==> config.mk <==
export PLATFORM = asap7
export DESIGN_NAME = fifo_rd_ctrl
export DESIGN_NICKNAME = d
export VERILOG_FILES = /design/src/rtl/fifo_pkg.sv /design/src/rtl/sync_2ff.sv /design/src/rtl/fifo_rd_ctrl.sv
export SDC_FILE = /design/constraint.sdc
export NUM_CORES = 1
export LEC_CHECK = 0
export BUFFER_PORTS_ARGS = -buffer_cell BUFx4_ASAP7_75t_R
export CELL_PAD_IN_SITES_DETAIL_PLACEMENT = 1
export CELL_PAD_IN_SITES_GLOBAL_PLACEMENT = 1
export CORE_MARGIN = 1
export CORE_UTILIZATION = 47
export CORNER = TC
export DETAILED_ROUTE_END_ITERATION = 10
export PLACE_DENSITY = 0.93
export SETUP_SLACK_MARGIN = 2.0
export SLEW_MARGIN = 0
export SYNTH_ARGS = -nofsm -noshare
export SYNTH_HDL_FRONTEND = slang
export SYNTH_SLANG_ARGS = --single-unit
==> constraint.sdc <==
# times in ps, capacitances in fF
create_clock -name i_rdclk -period 640 [get_ports i_rdclk]
set_input_delay 64 -clock i_rdclk [delete_from_list [all_inputs] [get_ports i_rdclk]]
set_output_delay 64 -clock i_rdclk [all_outputs]
set_load 1 [all_outputs]
==> src/rtl/fifo_pkg.sv <==
// Shared helpers for both sides of the dual-clock FIFO: sizing and
// Gray/binary conversion for the pointers that cross clock domains.
package fifo_pkg;

    localparam int FIFO_DEPTH = 64;

    // Ceiling log2; clog2(DATA_DEPTH-1) gives the RAM address width.
    function automatic int clog2(input int n);
        int r;
        r = 0;
        for (int i = 0; i < 31; i++) begin
            if ((1 << i) < n) r = i + 1;
        end
        return r;
    endfunction

    // Operands are zero-extended to 32 bits, so one pair serves any PTR_WIDTH.
    function automatic logic [31:0] bin2gray(input logic [31:0] b);
        return b ^ (b >> 1);
    endfunction

    function automatic logic [31:0] gray2bin(input logic [31:0] g);
        logic [31:0] b;
        b[31] = g[31];
        for (int i = 30; i >= 0; i--) begin
            b[i] = b[i+1] ^ g[i];
        end
        return b;
    endfunction

endpackage

==> src/rtl/sync_2ff.sv <==
// Two-flop synchroniser for a Gray-coded bus entering a new clock domain.
module sync_2ff #(
    parameter int WIDTH = 1
) (
    input  logic             i_clk,
    input  logic             i_rst_n,
    input  logic [WIDTH-1:0] i_d,
    output logic [WIDTH-1:0] o_q
);

    logic [WIDTH-1:0] meta;

    always_ff @(posedge i_clk or negedge i_rst_n) begin
        if (!i_rst_n) begin
            meta <= '0;
            o_q  <= '0;
        end else begin
            meta <= i_d;
            o_q  <= meta;
        end
    end

endmodule

==> src/rtl/fifo_rd_ctrl.sv <==
// Read-side controller of the async FIFO: owns the read pointer, drives the
// RAM read port and derives empty / almost-empty / level from the synced wptr.
module fifo_rd_ctrl
    import fifo_pkg::*;
#(
    parameter  int DATA_DEPTH      = FIFO_DEPTH,
    parameter  int ALMOST_EMPTY_TH = 4,
    localparam int ADDR_WIDTH      = clog2(DATA_DEPTH - 1),
    localparam int PTR_WIDTH       = ADDR_WIDTH + 1
) (
    input  logic                  i_rdclk,
    input  logic                  i_rdrst_n,
    input  logic                  i_rd_req,
    input  logic [PTR_WIDTH-1:0]  i_wptr_gray,
    output logic                  o_rden,
    output logic [ADDR_WIDTH-1:0] o_raddr,
    output logic                  o_rvalid,
    output logic [PTR_WIDTH-1:0]  o_rptr_gray,
    output logic                  o_empty,
    output logic                  o_almost_empty,
    output logic [PTR_WIDTH-1:0]  o_rd_level,
    output logic                  o_underflow
);

    localparam logic [PTR_WIDTH-1:0] AE_TH = PTR_WIDTH'(ALMOST_EMPTY_TH);

    logic [PTR_WIDTH-1:0] wgray_s;
    logic [PTR_WIDTH-1:0] wbin_s;
    logic [PTR_WIDTH-1:0] rbin;
    logic [PTR_WIDTH-1:0] rbin_next;
    logic [PTR_WIDTH-1:0] rgray_next;
    logic [PTR_WIDTH-1:0] level_next;
    logic                 acc;

    sync_2ff #(
        .WIDTH (PTR_WIDTH)
    ) u_wptr_sync (
        .i_clk   (i_rdclk),
        .i_rst_n (i_rdrst_n),
        .i_d     (i_wptr_gray),
        .o_q     (wgray_s)
    );

    // Level is computed against the post-read pointer so the flags already
    // account for the word being consumed this cycle.
    always_comb begin
        wbin_s     = PTR_WIDTH'(gray2bin(32'(wgray_s)));
        acc        = i_rd_req & ~o_empty;
        rbin_next  = rbin + {{(PTR_WIDTH-1){1'b0}}, acc};
        rgray_next = PTR_WIDTH'(bin2gray(32'(rbin_next)));
        level_next = wbin_s - rbin_next;
    end

    assign o_rden  = acc;
    assign o_raddr = rbin[ADDR_WIDTH-1:0];

    always_ff @(posedge i_rdclk or negedge i_rdrst_n) begin
        if (!i_rdrst_n) begin
            rbin           <= '0;
            o_rptr_gray    <= '0;
            o_rvalid       <= 1'b0;
            o_empty        <= 1'b1;
            o_almost_empty <= 1'b1;
            o_rd_level     <= '0;
            o_underflow    <= 1'b0;
        end else begin
            rbin           <= rbin_next;
            o_rptr_gray    <= rgray_next;
            o_rvalid       <= acc;
            // Pessimistic: a write still in the synchroniser keeps us empty.
            o_empty        <= (rgray_next == wgray_s);
            o_almost_empty <= (level_next <= AE_TH);
            o_rd_level     <= level_next;
            o_underflow    <= i_rd_req & o_empty;
        end
    end

endmodule

==> asap7_excerpts/config.mk <==
# From asap7/config.mk (excerpt)
# A value set with ?= is a default, which the design's own settings replace.
export DONT_USE_CELLS          = *x1p*_ASAP7* *xp*_ASAP7*
export DONT_USE_CELLS          += SDF* ICG*
export IO_PLACER_H             ?= M4
export IO_PLACER_V             ?= M5
export PLACE_DENSITY ?= 0.60
export MIN_ROUTING_LAYER       ?= M2
export MIN_CLK_ROUTING_LAYER   ?= M4
export MAX_ROUTING_LAYER       ?= M7
==> asap7_excerpts/tech.lef <==
# From asap7/lef/asap7_tech_1x_201209.lef (excerpt)
LAYER M1
  TYPE ROUTING ;
  DIRECTION VERTICAL ;
  PITCH 0.036 ;
  WIDTH 0.018 ;
END M1
LAYER M2
  TYPE ROUTING ;
  DIRECTION HORIZONTAL ;
  WIDTH 0.018 ;
  PITCH 0.045 0.036 ;
END M2
LAYER M3
  TYPE ROUTING ;
  DIRECTION VERTICAL ;
  PITCH 0.036 ;
  WIDTH 0.018 ;
END M3
LAYER M4
  TYPE ROUTING ;
  DIRECTION HORIZONTAL ;
  PITCH 0.048 ;
  WIDTH 0.024 ;
END M4
LAYER M5
  TYPE ROUTING ;
  DIRECTION VERTICAL ;
  PITCH 0.048 ;
  WIDTH 0.024 ;
END M5
LAYER M6
  TYPE ROUTING ;
  DIRECTION HORIZONTAL ;
  PITCH 0.064 ;
  WIDTH 0.032 ;
END M6
LAYER M7
  TYPE ROUTING ;
  DIRECTION VERTICAL ;
  PITCH 0.064 ;
  WIDTH 0.032 ;
  TYPE ROUTING ;
  DIRECTION VERTICAL ;
END M7
# From asap7/lef/asap7sc7p5t_28_R_1x_220121a.lef (excerpt)
SITE asap7sc7p5t
  CLASS CORE ;
  SIZE 0.054 BY 0.270 ;
END asap7sc7p5t
==> asap7_excerpts/setRC.tcl <==
# From asap7/setRC.tcl (excerpt)
# Resistance in kohm and capacitance in fF, per um of wire. Final timing uses extracted values instead.
set_layer_rc -layer M2 -resistance 4.62311E-02 -capacitance 1.84542E-01
set_layer_rc -layer M3 -resistance 3.63251E-02 -capacitance 1.53955E-01
set_layer_rc -layer M4 -resistance 2.03083E-02 -capacitance 1.89434E-01
set_layer_rc -layer M5 -resistance 1.93005E-02 -capacitance 1.71593E-01
set_layer_rc -layer M6 -resistance 1.18619E-02 -capacitance 1.76146E-01
set_layer_rc -layer M7 -resistance 1.25311E-02 -capacitance 1.47030E-01
set_wire_rc -signal -resistance 3.23151E-02 -capacitance 1.73323E-01
set_wire_rc -clock -resistance 5.13971E-02 -capacitance 1.44549E-01
==> asap7_excerpts/cells.lib <==
/* Excerpt of the cell library that the flow read, with its values unchanged. It holds, for a
   selection of cell families, the type with the most total area after synthesis of run 1. It also
   covers part of the worst setup path after synthesis of run 1. Delay tables are given for some
   arcs of that path. Of an arc's conditions, only those that set its delay on the path are kept.
   All files have the units and conditions of the first. Other cells, attributes and tables are
   omitted. */
/* asap7/lib/NLDM/asap7sc7p5t_INVBUF_RVT_TT_nldm_220122.lib.gz */
library (asap7sc7p5t_INVBUF_RVT_TT_nldm_211120) {
  delay_model : table_lookup;
  capacitive_load_unit (1,ff);
  leakage_power_unit : "1pW";
  time_unit : "1ps";
  voltage_unit : "1V";
  input_threshold_pct_fall : 50;
  input_threshold_pct_rise : 50;
  nom_temperature : 25;
  nom_voltage : 0.7;
  output_threshold_pct_fall : 50;
  output_threshold_pct_rise : 50;
  slew_lower_threshold_pct_fall : 10;
  slew_lower_threshold_pct_rise : 10;
  slew_upper_threshold_pct_fall : 90;
  slew_upper_threshold_pct_rise : 90;
  operating_conditions (PVT_0P7V_25C) {
    process : 1;
    temperature : 25;
    voltage : 0.7;
  }
  cell (INVx1_ASAP7_75t_R) {
    area : 0.04374;
    leakage_power () {
      value : 51.1588;
    }
    pin (Y) {
      direction : output;
      function : "!A";
    }
    pin (A) {
      direction : input;
      capacitance : 0.619928;
    }
  }
}
/* asap7/lib/NLDM/asap7sc7p5t_SEQ_RVT_TT_nldm_220123.lib */
library (asap7sc7p5t_SEQ_RVT_TT_nldm_220123) {
  lu_table_template (delay_template_7x7) {
    variable_1 : input_net_transition;
    variable_2 : total_output_net_capacitance;
  }
  cell (DFFASRHQNx1_ASAP7_75t_R) {
    area : 0.37908;
    leakage_power () {
      value : 288.555;
    }
    pin (QN) {
      direction : output;
      function : "IQN";
      timing () {
        related_pin : "CLK";
        timing_sense : non_unate;
        timing_type : rising_edge;
        cell_rise (delay_template_7x7) {
          index_1 ("5, 10, 20, 40, 80, 160, 320");
          index_2 ("0.72, 1.44, 2.88, 5.76, 11.52, 23.04, 46.08");
          values ( \
            "51.286, 56.4726, 65.0016, 79.1087, 103.387, 149.391, 240.437", \
            "53.0107, 58.1956, 66.7304, 80.8384, 105.117, 151.12, 242.151", \
            "56.3661, 61.5683, 70.0939, 84.197, 108.496, 154.343, 245.679", \
            "61.9452, 67.1315, 75.668, 89.7751, 114.05, 160.054, 251.087", \
            "69.8395, 75.034, 83.5705, 97.6775, 121.97, 167.944, 259.157", \
            "80.5917, 85.7686, 94.3048, 108.414, 132.658, 178.637, 269.669", \
            "94.6007, 99.7828, 108.309, 122.414, 146.703, 192.672, 283.54" \
          );
        }
      }
    }
    pin (CLK) {
      direction : input;
      capacitance : 0.462899;
    }
    pin (D) {
      direction : input;
      capacitance : 0.561679;
    }
    pin (RESETN) {
      direction : input;
      capacitance : 0.73979;
    }
    pin (SETN) {
      direction : input;
      capacitance : 1.07945;
    }
    ff (IQN,IQNN) {
      clear : "!SETN";
      clocked_on : "CLK";
      next_state : "!D";
      preset : "!RESETN";
    }
  }
}
/* asap7/lib/NLDM/asap7sc7p5t_SIMPLE_RVT_TT_nldm_211120.lib.gz */
library (asap7sc7p5t_SIMPLE_RVT_TT_nldm_211120) {
  lu_table_template (delay_template_7x7_x1) {
    variable_1 : input_net_transition;
    variable_2 : total_output_net_capacitance;
  }
  cell (XNOR2x2_ASAP7_75t_R) {
    area : 0.16038;
    leakage_power () {
      value : 236.537;
    }
    pin (Y) {
      direction : output;
      function : "(A * B) + (!A * !B)";
      timing () {
        related_pin : "B";
        timing_sense : negative_unate;
        timing_type : combinational;
        when : "!A";
        cell_fall (delay_template_7x7_x1) {
          index_1 ("5, 10, 20, 40, 80, 160, 320");
          index_2 ("1.44, 2.88, 5.76, 11.52, 23.04, 46.08, 92.16");
          values ( \
            "34.1295, 37.7838, 43.7251, 54.0229, 73.1925, 110.789, 185.707", \
            "35.6131, 39.2336, 45.1802, 55.4651, 74.6497, 112.252, 187.178", \
            "38.2382, 41.883, 47.8217, 58.1077, 77.2829, 114.908, 189.825", \
            "42.1618, 45.8018, 51.7357, 62.0223, 81.1895, 118.785, 193.701", \
            "47.7911, 51.4048, 57.3205, 67.564, 86.7248, 124.338, 199.27", \
            "55.7011, 59.3283, 65.2642, 75.5284, 94.6766, 132.29, 207.137", \
            "66.5066, 70.1011, 76.0546, 86.3914, 105.582, 143.169, 218.006" \
          );
        }
      }
    }
    pin (A) {
      direction : input;
      capacitance : 0.972655;
    }
    pin (B) {
      direction : input;
      capacitance : 0.940348;
    }
  }
}
Yosys cells after proc, flatten, opt, wreduce, memory -nomap -nowiden
Cells that the tools add are included.

cells by class
  bitwise gates (word level) = 10
  order comparisons = 1
  $add $sub $neg = 2
  equality and inequality tests = 1

operators with widths
  kind                  number
  $add A7 B1 Y7         1
  $eq A7 B7 Y1          1
  $le A7 B3 Y1 const B  1
  $sub A7 B7 Y7         1
  $xor A7 B6 Y7         1
  $xor A1 B1 Y1         6
  $and A1 B1 Y1         2
  $not A1 Y1            1

word-level totals
  register bits = 39
  word-level logic and storage cells = 23
  input port bits = 10
  output and inout bits = 25

Logic depth before layout (Yosys ltp)
Gate-level depths: netlist of run 1.

  word-level depth = 8
  depth in mapped cells = 14
  mapped depth without buffers = 14

By module
A second synthesis of run 1 with hierarchy kept.

unflattened totals
  cells, all modules = 172
  area total of the unflattened synthesis = 27.921 µm²

modules (own cells, without submodules)
  module        area an instance (µm²)  cells each  seq. area each (µm²)  times used
  fifo_rd_ctrl  21.549                  143         9.098                 1
  sync_2ff      6.371                   29          5.307                 1

Worst setup path after synthesis of run 1
Ideal clock, no wire load.

  path kind = flip-flop to flip-flop
  start = reg u_wptr_sync.o_q[5]
  end = reg o_almost_empty
  data required time = 618.0 ps
  library setup time = 22.0 ps
  path slack = 92.7 ps
  cell stages (with the launch flop) = 14
  clock period less this slack = 547.3 ps
  buffers on the path = 0
  arrival = 525.3 ps
  cell sequence = DFFASRHQNx1 XNOR2x1 XNOR2x2 XNOR2x1 XNOR2x2 XNOR2x2 AND2x2 FAx1 INVx1 FAx1 XNOR2x2 XNOR2x2 OA31x2 AND5x2

on the way
  cells in the longest elaborated chain, start to end = 8

ends and longest elaborated chain
  item                         line                source
  from (decl)                  sync_2ff.sv:8       output logic [WIDTH-1:0] o_q
  from (signal assigned)       sync_2ff.sv:19      o_q <= meta;
  $xor A1 B1 Y1 (*)            fifo_pkg.sv:26      b[i] = b[i+1] ^ g[i];
  $xor A1 B1 Y1 (5 in series)  fifo_pkg.sv:26
  $sub A7 B7 Y7 (*)            fifo_rd_ctrl.sv:51  level_next = wbin_s - rbin_next;
  $le A7 B3 Y1 (*)             fifo_rd_ctrl.sv:72  o_almost_empty <= (level_next <= AE_TH);
  to (signal assigned)         fifo_rd_ctrl.sv:72
  to (decl)                    fifo_rd_ctrl.sv:20  output logic o_almost_empty,

Mark *: on every way between the ends. The rest lies on a longest branch, timed or not.

Final worst setup path of run 1
Ends and elaborated chain as after synthesis.

Cells and area after synthesis of run 1, for the excerpt's cell types
cells by type
  library cell      number  area of all instances (µm²)
  DFFASRHQNx1       38      14.405
  XNOR2x2           26      4.170
  INVx1             40      1.750
  other types (31)  81      9.769
  all cells         185     30.093

Worst setup path after synthesis of run 1, arc by arc
Ideal clock, no wire load.

start of the path
  path kind = flip-flop to flip-flop
  clock arrival at the launching flip-flop = 0.0 ps

arc by arc
  library cell  pins       transitions   input transition (ps)  output load (fF)  arc delay (ps)
  DFFASRHQNx1   CLK to QN  rise to rise  0.0                    4.19              69.7
  XNOR2x1       B to Y     rise to rise  50.2                   3.42              35.0
  XNOR2x2       B to Y     rise to fall  42.3                   5.68              51.9
  XNOR2x1       A to Y     fall to fall  26.1                   2.83              30.7
  XNOR2x2       B to Y     fall to rise  24.9                   4.29              40.2
  XNOR2x2       B to Y     rise to fall  24.8                   1.36              39.0
  AND2x2        B to Y     fall to fall  12.0                   1.49              21.6
  FAx1          CI to CON  fall to rise  10.2                   2.70              36.0
  INVx1         A to Y     rise to fall  66.4                   2.44              27.6
  FAx1          CI to CON  fall to rise  31.1                   1.59              33.8
  XNOR2x2       A to Y     rise to fall  50.3                   0.84              43.4
  XNOR2x2       B to Y     fall to rise  10.2                   1.12              29.1
  OA31x2        B1 to Y    rise to rise  11.2                   0.93              28.1
  AND5x2        E to Y     rise to rise  11.5                   0.56              39.2

at the end point
  arrival = 525.3 ps
  data required time = 618.0 ps
  path slack = 92.7 ps

==> results of run 1 <==
==> layout make-up <==
class | instances | area, um^2
sequential | 38 | 14.4
timing repair buffer | 34 | 3.47
clock buffer | 6 | 0.539
multi-input combinational | 103 | 13.6
tie | 38 | 1.66
inverter | 41 | 1.81
fill | 418 | 25.0
tap | 58 | 1.69
==> synthesized netlist by cell type, drive strengths merged <==
| cell | count | share of area, % |
|---|---|---|
| XNOR2 | 28 | 15 |
| AND4 | 2 | 0.68 |
| AND5 | 1 | 0.97 |
| AO211 | 2 | 1.6 |
| BUF | 2 | 0.73 |
| OR3 | 5 | 1.5 |
| NAND3 | 1 | 0.53 |
| OA21 | 5 | 1.7 |
| AOI221 | 1 | 0.68 |
| TIEHI | 1 | 0.15 |
| NOR2 | 5 | 1.5 |
| AOI21 | 1 | 0.39 |
| XOR2 | 7 | 3.7 |
| OR4 | 3 | 1.0 |
| AOI22 | 1 | 0.48 |
| AO221 | 2 | 0.97 |
| OA211 | 3 | 1.2 |
| OR2 | 8 | 2.8 |
| AND2 | 11 | 3.2 |
| NAND2 | 5 | 1.5 |
| FA | 2 | 1.4 |
| DFFASRHQN | 38 | 48 |
| AOI211 | 1 | 0.58 |
| AO31 | 1 | 0.78 |
| OA31 | 2 | 1.5 |
| INV | 41 | 6.0 |
| OAI21 | 1 | 0.39 |
| AND3 | 2 | 0.58 |
| AO21 | 3 | 0.87 |
==> cell families (layout without fill, tap and decap cells) <==
group / Yosys count / in the layout
xor+xnor: 35 / 35
simple gates: 43 / 43
other cells: 1 / 38
buf+inv: 43 / 81
compound gates: 23 / 23
fa+ha+maj: 2 / 2
flops: 38 / 38
==> routing by layer <==
metal	wire length, um	share of wire [%]	vias to the layer above	GRT usage, %
M4	34	6.7	20	2.59
M3	284	56	83	15.6
M6	0	0	0	0
M7	0	0	-	0
M2	176	35	999	12.8
M1	-	-	675	-
M5	14	2.7	0	1.89
==> power groups by stage <==
stage | clock network (mW) | registers [mW] | logic, mW
floorplan | 0 | 0.110 | 0.206
global placement | 0 | 0.114 | 0.253
detailed placement | 0 | 0.115 | 0.258
CTS | 0.0347 | 0.113 | 0.260
global route | 0.0366 | 0.114 | 0.270
finish | 0.0339 | 0.113 | 0.258
==> registers in the layout, indices dropped and copies added, names as in the netlist, 6 cells and up <==
signal,cells
o_rd_level,7
u_wptr_sync.meta,7
o_rptr_gray,7
u_wptr_sync.o_q,7
rbin,6
==> path summary, 6_finish.rpt <==
path / from / endpoint / slack [ps] / depth (start not counted)
setup / recovery: u_wptr_sync.o_q[5] / o_almost_empty / 59 / 14
hold reg to reg: u_wptr_sync.meta[3] / u_wptr_sync.o_q[3] / 43 / 1
setup reg to reg: u_wptr_sync.o_q[5] / o_almost_empty / 59 / 14
min in group asynchronous: i_rdrst_n / u_wptr_sync.meta[0] / 23 / 1
hold / removal: i_wptr_gray[2] / u_wptr_sync.meta[2] / 15 / 1
max in group asynchronous: i_rdrst_n / o_empty / 564 / 1
==> metrics by stage <==
stage | area [um^2] | hold WS [ps] | cells | utilization [%] | power (mW)
2_1_floorplan | 31.7 | 37.3 | 222 | - | 0.316
3_3_place_gp | 36.7 | 46.8 | 312 | 59.0 | 0.367
3_5_place_dp | 36.7 | 47.5 | 312 | 59.0 | 0.373
4_1_cts | 37.2 | 12.7 | 318 | 59.8 | 0.407
5_1_grt | 37.2 | 9.15 | 318 | 59.8 | 0.420
6_report | 37.2 | 15.4 | 318 | 59.8 | 0.405
==> cell usage in the layout (no fill, tap or decap), types with 5 or more instances in the layout <==
cell type                count
INVx1_ASAP7_75t_R           40
DFFASRHQNx1_ASAP7_75t_R     38
TIEHIx1_ASAP7_75t_R         38
BUFx4_ASAP7_75t_R           34
XNOR2x2_ASAP7_75t_R         26
AND2x2_ASAP7_75t_R          11
XOR2x2_ASAP7_75t_R           7
NAND2x1_ASAP7_75t_R          5
OA21x2_ASAP7_75t_R           5
NOR2x1_ASAP7_75t_R           5
OR3x1_ASAP7_75t_R            5
OR2x2_ASAP7_75t_R            5
BUFx2_ASAP7_75t_R            5
==> summary.md, run 1 <==
| Metric | Value |
|---|---|
| Floorplan die width | about 10 um |
| Fraction of the mapped netlist area in compound gates | 11.0% |
| Residual DRC count | 0 |
| Slowest cell on crit path | DFFASRHQNx1_ASAP7_75t_R |
| Post-cts repair resize count | 0 |
| Drt first pass iters | 2 |
| Simple-gate portion of the synthesized area | 14.1% |
| Cell-internal power | 257 uW |
| Unique cell type count in the Yosys netlist | 34 |
| Post-route antenna net violation count | 0 |
| Netlist Area Pre-Place | between 30 and 40 um^2 |
| Critical Path Start Type | register |
| Post-CTS setup buffer count | 0 |
| Number of global-route vias before repair | roughly 1.7k |
| Proportion of power drawn by combinational gates | between 60% and 70% |
| Growth of design area from synthesis to finish | 23.6% |
| Clock tree skew after final layout | ~4.3 ps |
| Core region area | slightly above 60 um^2 |
| Worst slack at placement | between 60 and 70 ps |
| Wire length per cell | between 1.5 and 2 um |
| Number of buffers created by CTS | 5 |
| Detail Placement HPWL | ~400 um |
| Critical-path maximum fanout | 6 |
| Synthesized netlist cell count | 185 |
| Final worst slack | 59.4 ps |
| Required time at the worst-slack endpoint | ~680 ps |
| Worst ir drop on vdd | about 2.0 mV |
| Unrepaired setup endpoints after global routing | false |
| Wire length of the first global-routing pass | about 850 um |
| Slew margin rel. | 71.8% |
| Path type of the worst min-delay path | input port to register |
| Share of power burned in the clock network | under 10% |
| Portion of the clock cycle consumed by the worst path in the final layout | slightly above 90% |
| Measured slew at the worst slew-check pin | 90.3 ps |
| Worst path arrival time | around 600 ps |
| Buffers from clock root to sink, at most | 2 |
| Hold Buf Count CTS | 0 |
| Number of antenna diodes | 0 |
| Final total negative setup slack | 0 ps |
| Level count of the clock H-tree | 2 |
| Adder and majority cell fraction of the synthesized area | 1.36% |
| Cell family contributing the most delay on the critical path | XOR/XNOR gates |
| Switching Share | ~36% |
| Max Clk Rate | ~1.7 GHz |
| Critical Path Most Common Cell | XNOR2x2_ASAP7_75t_R |
| Overall die area | 100 um^2 |
| Buffers on Ports | 34 |
| Type of element capturing the critical path | register |
| Fraction of final layout cells sized beyond drive strength 1 | about 40% |
| Max-cap violations | 0 |
| Setup-violating endpoint count in the final report | 0 |
| Psw | roughly 150 uW |
| Post-detailed-route via-to-cell ratio | roughly 5.6 |
| XOR/XNOR share of the synthesized area | 18.8% |
| Post-layout min period | between 500 and 600 ps |
| Outcome | finished, final reports clean |
| Height of the die | ~10 um |
| GRT Resource Usage Total | about 6.8% |
| Final-report hold violation count | 0 |
| Total global routing overflow | 0 |
| Synthesized area divided by synthesized cell count | 0.163 um^2 |
| Final net count | 273 |
| Initial Util | a little under 50% |
| Clock latency on the worst-skew pair | around 52 ps |
| Final weighted congestion of routability-driven global placement | between 0.5 and 0.6 |
| Type of the setup path with the least slack | register to register |
| Peak per-stage delay on the critical path | 83 ps |
| Max-slew violations | 0 |
| Flop and latch count out of synthesis | 38 |
| Number of top-level pins | 35 |
| Clock root buffer master | BUFx2_ASAP7_75t_R |
| Standard-cell rows | 29 |
| Power density over cell area | between 10000 and 15000 mW/mm^2 |
| Final wirelength | slightly above 500 um |
| CTS tree | built |
| Yosys warning total | 1 |
| Count of vias placed by the detailed router | ~1.8k |
| Share of the yosys chip area belonging to registers | between 40% and 50% |
| Pin count of the biggest net entering global routing | 39 |
| CTS clk-pin slew, worst paths | 31 ps |
| Bufs and invs on worst path | 2 |
| Leakage component of the power | about 23 nW |
| Sink count of the clock tree | 38 |
| Seq pwr share | 27.8% |
| Number of DRC markers in iteration 0 | 8 |
| Cell-by-cell trace of the critical path | XNOR2x1 > XNOR2x2 > XNOR2x1 > XNOR2x2 > XNOR2x2 > AND2x2 > FAx1 > INVx1 > FAx1 > INVx1 > AOI221x1 > OR3x1 > XOR2x2 > AND5x2 |
| Main combinational cell family by area after synthesis | XOR/XNOR gates |
Power figures use the tool's default switching activity.
==> inputs of run 2 (changes only) <==
CELL_PAD_IN_SITES_DETAIL_PLACEMENT = not set   (was 1)
CELL_PAD_IN_SITES_GLOBAL_PLACEMENT = not set   (was 1)
CORE_UTILIZATION = 55   (was 47)
PLACE_DENSITY = 0.91   (was 0.93)
==> summary.md, run 2 (synthesis results as in run 1) <==
| Metric | Value |
|---|---|
| Worst path arrival time | 611 ps (-5 ps) |
| Commonest non-fill, non-tap cell in the layout | INVx1_ASAP7_75t_R |
| Post-CTS setup buffer count | 0 (unchanged) |
| Number of antenna diodes | 0 (unchanged) |
| CTS tree | built |
| Buffers on Ports | 34 (unchanged) |
| Path type of the worst min-delay path | input port to register |
| Wire length of the first global-routing pass | 720 um (-15%) |
| Worst Hold Slack | 14.5 ps (-0.882 ps) |
| Detail Placement HPWL | 372 um (-7.7%) |
| Unrepaired setup endpoints after global routing | false |
| Peak per-stage delay on the critical path | 83 ps (about the same) |
| Cell family contributing the most delay on the critical path | XOR/XNOR gates |
| Post-detailed-route via-to-cell ratio | 5.53 (-1.1%) |
| Core region area | 53.5 um^2 (-14%) |
| Bufs and invs on worst path | 2 (unchanged) |
| Sink count of the clock tree | 38 (unchanged) |
| Outcome | finished, final reports clean |
| Number of buffers created by CTS | 5 (unchanged) |
| Level count of the clock H-tree | 2 (unchanged) |
| Leakage component of the power | 23.4 nW (+1.6%) |
| Clock latency on the worst-skew pair | 52 ps (about the same) |
| Critical Path Start Type | register |
| Cell-by-cell trace of the critical path | XNOR2x1 > XNOR2x2 > XNOR2x1 > XNOR2x2 > XNOR2x2 > AND2x2 > FAx1 > INVx1 > FAx1 > INVx1 > AOI221x1 > OR3x1 > XOR2x2 > AND5x2 |
| Global routing M2 resource utilization | 11.0% (-1.8 points) |
| Total cell area at the placement stage | 36.5 um^2 (-0.32%) |
| Max-cap violations | 0 (unchanged) |
| Slowest cell on crit path | DFFASRHQNx1_ASAP7_75t_R |
| Drt first pass iters | 2 (unchanged) |
| Total power of the final layout | 409 uW (+1.1%) |
| Post-layout min period | 576 ps (-4.35 ps) |
| Final std cell area, no fill | 37.4 um^2 (+0.43%) |
| Max-slew violations | 0 (unchanged) |
| Slew margin rel. | 72.0% (+0.25 points) |
| Residual DRC count | 0 (unchanged) |
| M4 track utilization from global routing | 2.70% (+0.11 points) |
| Most crowded layer after global routing | M3 |
| Final-report hold violation count | 0 (unchanged) |
| Fraction of final layout cells sized beyond drive strength 1 | 41.6% (+0.45 points) |
| Standard-cell rows | 27 (-6.9%) |
| Critical-path maximum fanout | 6 (unchanged) |
| Final total negative setup slack | 0 ps (unchanged) |
| Number of top-level pins | 35 (unchanged) |
| Max Clk Rate | 1.74 GHz (+0.76%) |
| Most frequent cells in the layout | INVx1_ASAP7_75t_R, DFFASRHQNx1_ASAP7_75t_R, TIEHIx1_ASAP7_75t_R |
| Type of element capturing the critical path | register |
| Clock tree skew after final layout | 4.38 ps (+0.0456 ps) |
| Measured slew at the worst slew-check pin | 89.6 ps (-0.785 ps) |
| M3 Use GR | 15.3% (-0.28 points) |
| Setup-violating endpoint count in the final report | 0 (unchanged) |
| Buffers from clock root to sink, at most | 2 (unchanged) |
| Total global routing overflow | 0 (unchanged) |
| Number of DRC markers in iteration 0 | 14 (+6) |
| Count of vias placed by the detailed router | 1747 (-1.7%) |
| Post-route antenna net violation count | 0 (unchanged) |
| GRT Resource Usage Total | 6.51% (-0.32 points) |
| Type of the setup path with the least slack | register to register |
| Overall die area | 88.3 um^2 (-12%) |
| Number of global-route vias before repair | 1671 (-4.0%) |
| Hold Buf Count CTS | 0 (unchanged) |
| Pin count of the biggest net entering global routing | 39 (unchanged) |
| Clock root buffer master | BUFx2_ASAP7_75t_R |
| Initial Util | 56.2% (+7.8 points) |
| Final weighted congestion of routability-driven global placement | 0.497 (-3.1%) |
| Height of the die | 9.40 um (-6.0%) |
| Critical Path Most Common Cell | XNOR2x2_ASAP7_75t_R |
| Final net count | 273 (unchanged) |
| Required time at the worst-slack endpoint | 675 ps (about the same) |
| Number of fillers in the final layout | 251 (-40%) |
| Floorplan die width | 9.40 um (-6.0%) |
| Worst ir drop on vdd | 2.23 mV (+12%) |
| Placed cell count | 308 (-1.3%) |
| Post-cts repair resize count | 0 (unchanged) |
| Power density over cell area | 10900 mW/mm^2 (+0.63%) |
| Portion of the clock cycle consumed by the worst path in the final layout | 90.0% (-0.68 points) |
| Non-filler cells, final | 316 (-0.63%) |
| Growth of design area from synthesis to finish | 24.1% |
| CTS clk-pin slew, worst paths | 32 ps (about the same) |
| Wire length per cell | 1.38 um (-14%) |
| Final wirelength | 435 um (-15%) |
[run 2: per-stage QoR]
step / setup WS [ps] / util [%]
CTS: 62.9 / 69.8
floorplan: 92.7 / -
finish: 63.8 / 69.8
global placement: 82.0 / 68.2
detailed placement: 68.6 / 68.2
global route: 45.5 / 69.8
[run 2: worst paths after layout]
check	cells past startpoint	slack, ps	start	end
worst max-delay path	14	64	u_wptr_sync.o_q[5]	o_almost_empty
worst min-delay path	1	15	i_wptr_gray[2]	u_wptr_sync.meta[2]
worst max register to register	14	64	u_wptr_sync.o_q[5]	o_almost_empty
worst min register to register	1	41	u_wptr_sync.meta[3]	u_wptr_sync.o_q[3]
max in group asynchronous	1	563	i_rdrst_n	o_empty
min in group asynchronous	1	22	i_rdrst_n	u_wptr_sync.meta[1]
[run 2: routing by layer]
layer	routed length [um]	vias up
M1	-	678
M2	132	966
M3	249	80
M4	36	23
M5	17	0
M6	0	0
M7	0	-
[run 2: final cells by class]
| cell class | instances | area [um^2] | share of cell area, % |
|---|---|---|---|
| flip-flops and latches | 38 | 14.4 | 38.6 |
| multi-input cells | 103 | 13.6 | 36.5 |
| repair buffers | 34 | 3.47 | 9.29 |
| inverters | 41 | 1.81 | 4.84 |
| tie cells | 38 | 1.66 | 4.45 |
| well taps | 54 | 1.57 | 4.22 |
| clock buffers | 8 | 0.816 | 2.19 |
[run 2: power breakdown]
| group | leakage [nW] | total [mW] | switching (mW) | internal, mW |
|---|---|---|---|---|
| Clock | 0.955 | 0.0427 | 0.0215 | 0.0212 |
| Combinational | 15.8 | 0.254 | 0.108 | 0.146 |
| Sequential | 6.68 | 0.112 | 0.0143 | 0.0973 |
==> inputs of run 3 (changes only) <==
ABC_AREA = 1   (was not set)
PLACE_DENSITY = 0.9   (was 0.91)
TNS_END_PERCENT = 30   (was not set)
==> summary.md, run 3 <==
| Metric | Value |
|---|---|
| Outcome | finished, final reports clean |
| Most frequent cells after synthesis | INVx1_ASAP7_75t_R, DFFASRHQNx1_ASAP7_75t_R, OAI21x1_ASAP7_75t_R |
| GRT Resource Usage Total | 6.77% (+0.26 points) |
| Critical Path Start Type | register |
| Combined area of the multi-input logic cells | 15.1 um^2 (+11%) |
| Post-route antenna net violation count | 0 (unchanged) |
| CTS tree | built |
| Final-report hold violation count | 0 (unchanged) |
| Hold Buf Count CTS | 0 (unchanged) |
| Residual DRC count | 0 (unchanged) |
| Switching Share | 40.7% (+5.5 points) |
| Max-cap violations | 0 (unchanged) |
| Synthesized area divided by synthesized cell count | 0.146 um^2 (-10%) |
| Post-detailed-route via-to-cell ratio | 5.38 (-2.8%) |
| Commonest non-fill, non-tap cell in the layout | INVx1_ASAP7_75t_R |
| Overall die area | 93.5 um^2 (+5.9%) |
| Post-CTS setup buffer count | 0 (unchanged) |
| Fraction of final layout cells sized beyond drive strength 1 | 26.5% (-15 points) |
| Final weighted congestion of routability-driven global placement | 0.506 (+1.9%) |
| Unique cell type count in the Yosys netlist | 21 (-38%) |
| Slew margin rel. | 70.2% (-1.8 points) |
| Critical Path Most Common Cell | OAI21x1_ASAP7_75t_R |
| Psw | 153 uW (+6.2%) |
| Wire length of the first global-routing pass | 786 um (+9.2%) |
| Flop and latch count out of synthesis | 38 (unchanged) |
| Buffers on Ports | 34 (unchanged) |
| Slowest cell on crit path | DFFASRHQNx1_ASAP7_75t_R |
| Number of fillers in the final layout | 291 (+16%) |
| Power density over cell area | 9510 mW/mm^2 (-13%) |
| Growth of design area from synthesis to finish | 22.1% |
| Setup-violating endpoint count in the final report | 0 (unchanged) |
| Cell-by-cell trace of the critical path | INVx1 > OAI21x1 > AOI21x1 > OAI21x1 > NAND2x2 > NOR2x1 > OAI21x1 > AOI21x1 > FAx1 > INVx1 > FAx1 > INVx1 > AOI21x1 > OAI21x1 > XOR2x2 > NOR2x2 > OAI21x1 > NOR2x2 |
| Critical-path maximum fanout | 6 (unchanged) |
| Unrepaired setup endpoints after global routing | false |
| Total global routing overflow | 0 (unchanged) |
| Netlist Area Pre-Place | 32.4 um^2 (+7.6%) |
| Count of vias placed by the detailed router | 1903 (+8.9%) |
| Proportion of synthesized flip-flops having asynchronous set or reset | 100% (unchanged) |
| Sink count of the clock tree | 38 (unchanged) |
| Total cell area at the placement stage | 38.7 um^2 (+5.9%) |
| Type of the setup path with the least slack | register to register |
| Most numerous cell in the Yosys netlist | INVx1_ASAP7_75t_R |
| Post-cts repair resize count | 0 (unchanged) |
| Standard-cell rows | 28 (+3.7%) |
| Final worst slack | 80.1 ps (+16.3 ps) |
| Final net count | 309 (+13%) |
| Drt first pass iters | 3 (+1) |
| Worst ir drop on vdd | 1.81 mV (-19%) |
| Core region area | 57.6 um^2 (+7.5%) |
| Area taken by flip-flops and latches | 14.4 um^2 (unchanged) |
| Share of the yosys chip area belonging to registers | 44.5% (-3.4 points) |
| Portion of the clock cycle consumed by the worst path in the final layout | 87.5% (-2.6 points) |
| Leakage component of the power | 24.1 nW (+3.0%) |
| Yosys warning total | 1 (unchanged) |
| Share of power burned in the clock network | 11.6% (+1.2 points) |
| Clock tree skew after final layout | 4.83 ps (+0.442 ps) |
| Post-layout min period | 560 ps (-16.3 ps) |
| Number of top-level pins | 35 (unchanged) |
| Type of element capturing the critical path | register |
| Synthesized netlist cell count | 222 (+20%) |
| Number of buffers created by CTS | 5 (unchanged) |
| Register-to-Register Setup Slack | 80 ps (+16 ps) |
| Detail Placement HPWL | 395 um (+6.3%) |
| Proportion of power drawn by combinational gates | 59.1% (-3.1 points) |
| CTS clk-pin slew, worst paths | 33 ps (about the same) |
| Cell-internal power | 223 uW (-16%) |
| Fraction of synthesized cell area taken by the top area cell type | 44.5% (-3.4 points) |
| Floorplan die width | 9.67 um (+2.9%) |
| Final wirelength | 457 um (+5.1%) |
| Seq pwr share | 29.3% (+2.0 points) |
| Dominant synthesized flop cell | DFFASRHQNx1_ASAP7_75t_R |
| Library cell occupying the most area in the post-synthesis netlist | DFFASRHQNx1_ASAP7_75t_R |
| Clock root buffer master | BUFx2_ASAP7_75t_R |
| Max-slew violations | 0 (unchanged) |
| Height of the die | 9.67 um (+2.9%) |
| Measured slew at the worst slew-check pin | 95.4 ps (+5.82 ps) |
| Path type of the worst min-delay path | input port to register |
| Most frequent cells in the layout | INVx1_ASAP7_75t_R, DFFASRHQNx1_ASAP7_75t_R, TIEHIx1_ASAP7_75t_R |
| Number of antenna diodes | 0 (unchanged) |
| Max Clk Rate | 1.79 GHz (+2.9%) |
| Pin count of the biggest net entering global routing | 39 (unchanged) |
| Buffers from clock root to sink, at most | 2 (unchanged) |
| Final total negative setup slack | 0 ps (unchanged) |
| Required time at the worst-slack endpoint | 677 ps (+2 ps) |
| Number of DRC markers in iteration 0 | 31 (+17) |
| Initial Util | 56.2% (about the same) |
| Final std cell area, no fill | 39.5 um^2 (+5.8%) |
| Number of global-route vias before repair | 1758 (+5.2%) |
| Cell types with the largest area share after synthesis | DFFASRHQNx1_ASAP7_75t_R, OAI21x1_ASAP7_75t_R, XOR2x2_ASAP7_75t_R |
| Worst slack at placement | 81.9 ps (+13.3 ps) |
| Wire length per cell | 1.29 um (-6.2%) |
| Worst path arrival time | 597 ps (-14 ps) |
| Level count of the clock H-tree | 2 (unchanged) |
| Peak per-stage delay on the critical path | 94 ps (+11 ps) |
| Clock latency on the worst-skew pair | 53 ps (+2 ps) |
## run 3: path summary, 6_finish.rpt
check,from,depth (start not counted),end
max reg2reg,u_wptr_sync.o_q[4],18,o_almost_empty
min in group asynchronous,i_rdrst_n,1,u_wptr_sync.meta[0]
min,i_wptr_gray[0],1,u_wptr_sync.meta[0]
min reg2reg,u_wptr_sync.meta[0],1,u_wptr_sync.o_q[0]
max in group asynchronous,i_rdrst_n,1,o_empty
max,u_wptr_sync.o_q[4],18,o_almost_empty
## run 3: routing by layer
metal / wire (um) / share of wire, % / GRT usage (%) / vias up
M7: 0 / 0 / 0 / -
M6: 0 / 0 / 0 / 0
M5: 17 / 3.7 / 2.32 / 0
M4: 51 / 11 / 3.17 / 18
M3: 244 / 53 / 14.0 / 78
M2: 143 / 31 / 13.6 / 1039
M1: - / - / - / 768
## run 3: cell families after synthesis
logic type                 after synthesis  synth area share [%]
xor gates and xnor gates                21                  10.5
AOI/OAI and AO/OA                       45                  16.0
other                                    1                 0.135
buffers and inverters                   57                  8.56
and+or+nand+nor                         58                  19.1
DFF                                     38                  44.5
adders and majority gates                2                  1.26
## run 3: power groups by stage
stage	registers, mW	clock network [mW]	logic (mW)
floorplan	0.110	0	0.174
global placement	0.112	0	0.221
detailed placement	0.113	0	0.224
CTS	0.110	0.0441	0.224
global route	0.111	0.0461	0.233
finish	0.110	0.0437	0.222
## run 3: area by class of cell
| class | count | share of cell area (%) |
|---|---|---|
| inverters | 54 | 6.05 |
| flip-flops and latches | 38 | 36.4 |
| repair buffers | 34 | 8.78 |
| well taps | 56 | 4.13 |
| clock buffers | 8 | 2.07 |
| tie cells | 38 | 4.21 |
| multi-input cells | 126 | 38.3 |
## run 3: critical path: cells and delay by family (launching register included)
family	cells	cell delay, ps
simple gates	4	75
compound gates	8	168
xor+xnor	1	32
buf+inv	3	93
fa+ha+maj	2	79
flops	1	94
## run 3: through the flow
step / hold WS (ps) / total power [mW] / utilization [%] / cells
after global routing: 7.70 / 0.391 / 68.7 / 354
final: 13.7 / 0.376 / 68.7 / 354
after detailed placement: 47.2 / 0.336 / 67.2 / 346
after floorplan: 37.3 / 0.284 / - / 259
after global placement: 46.7 / 0.333 / 67.2 / 346
after CTS: 11.9 / 0.378 / 68.7 / 354
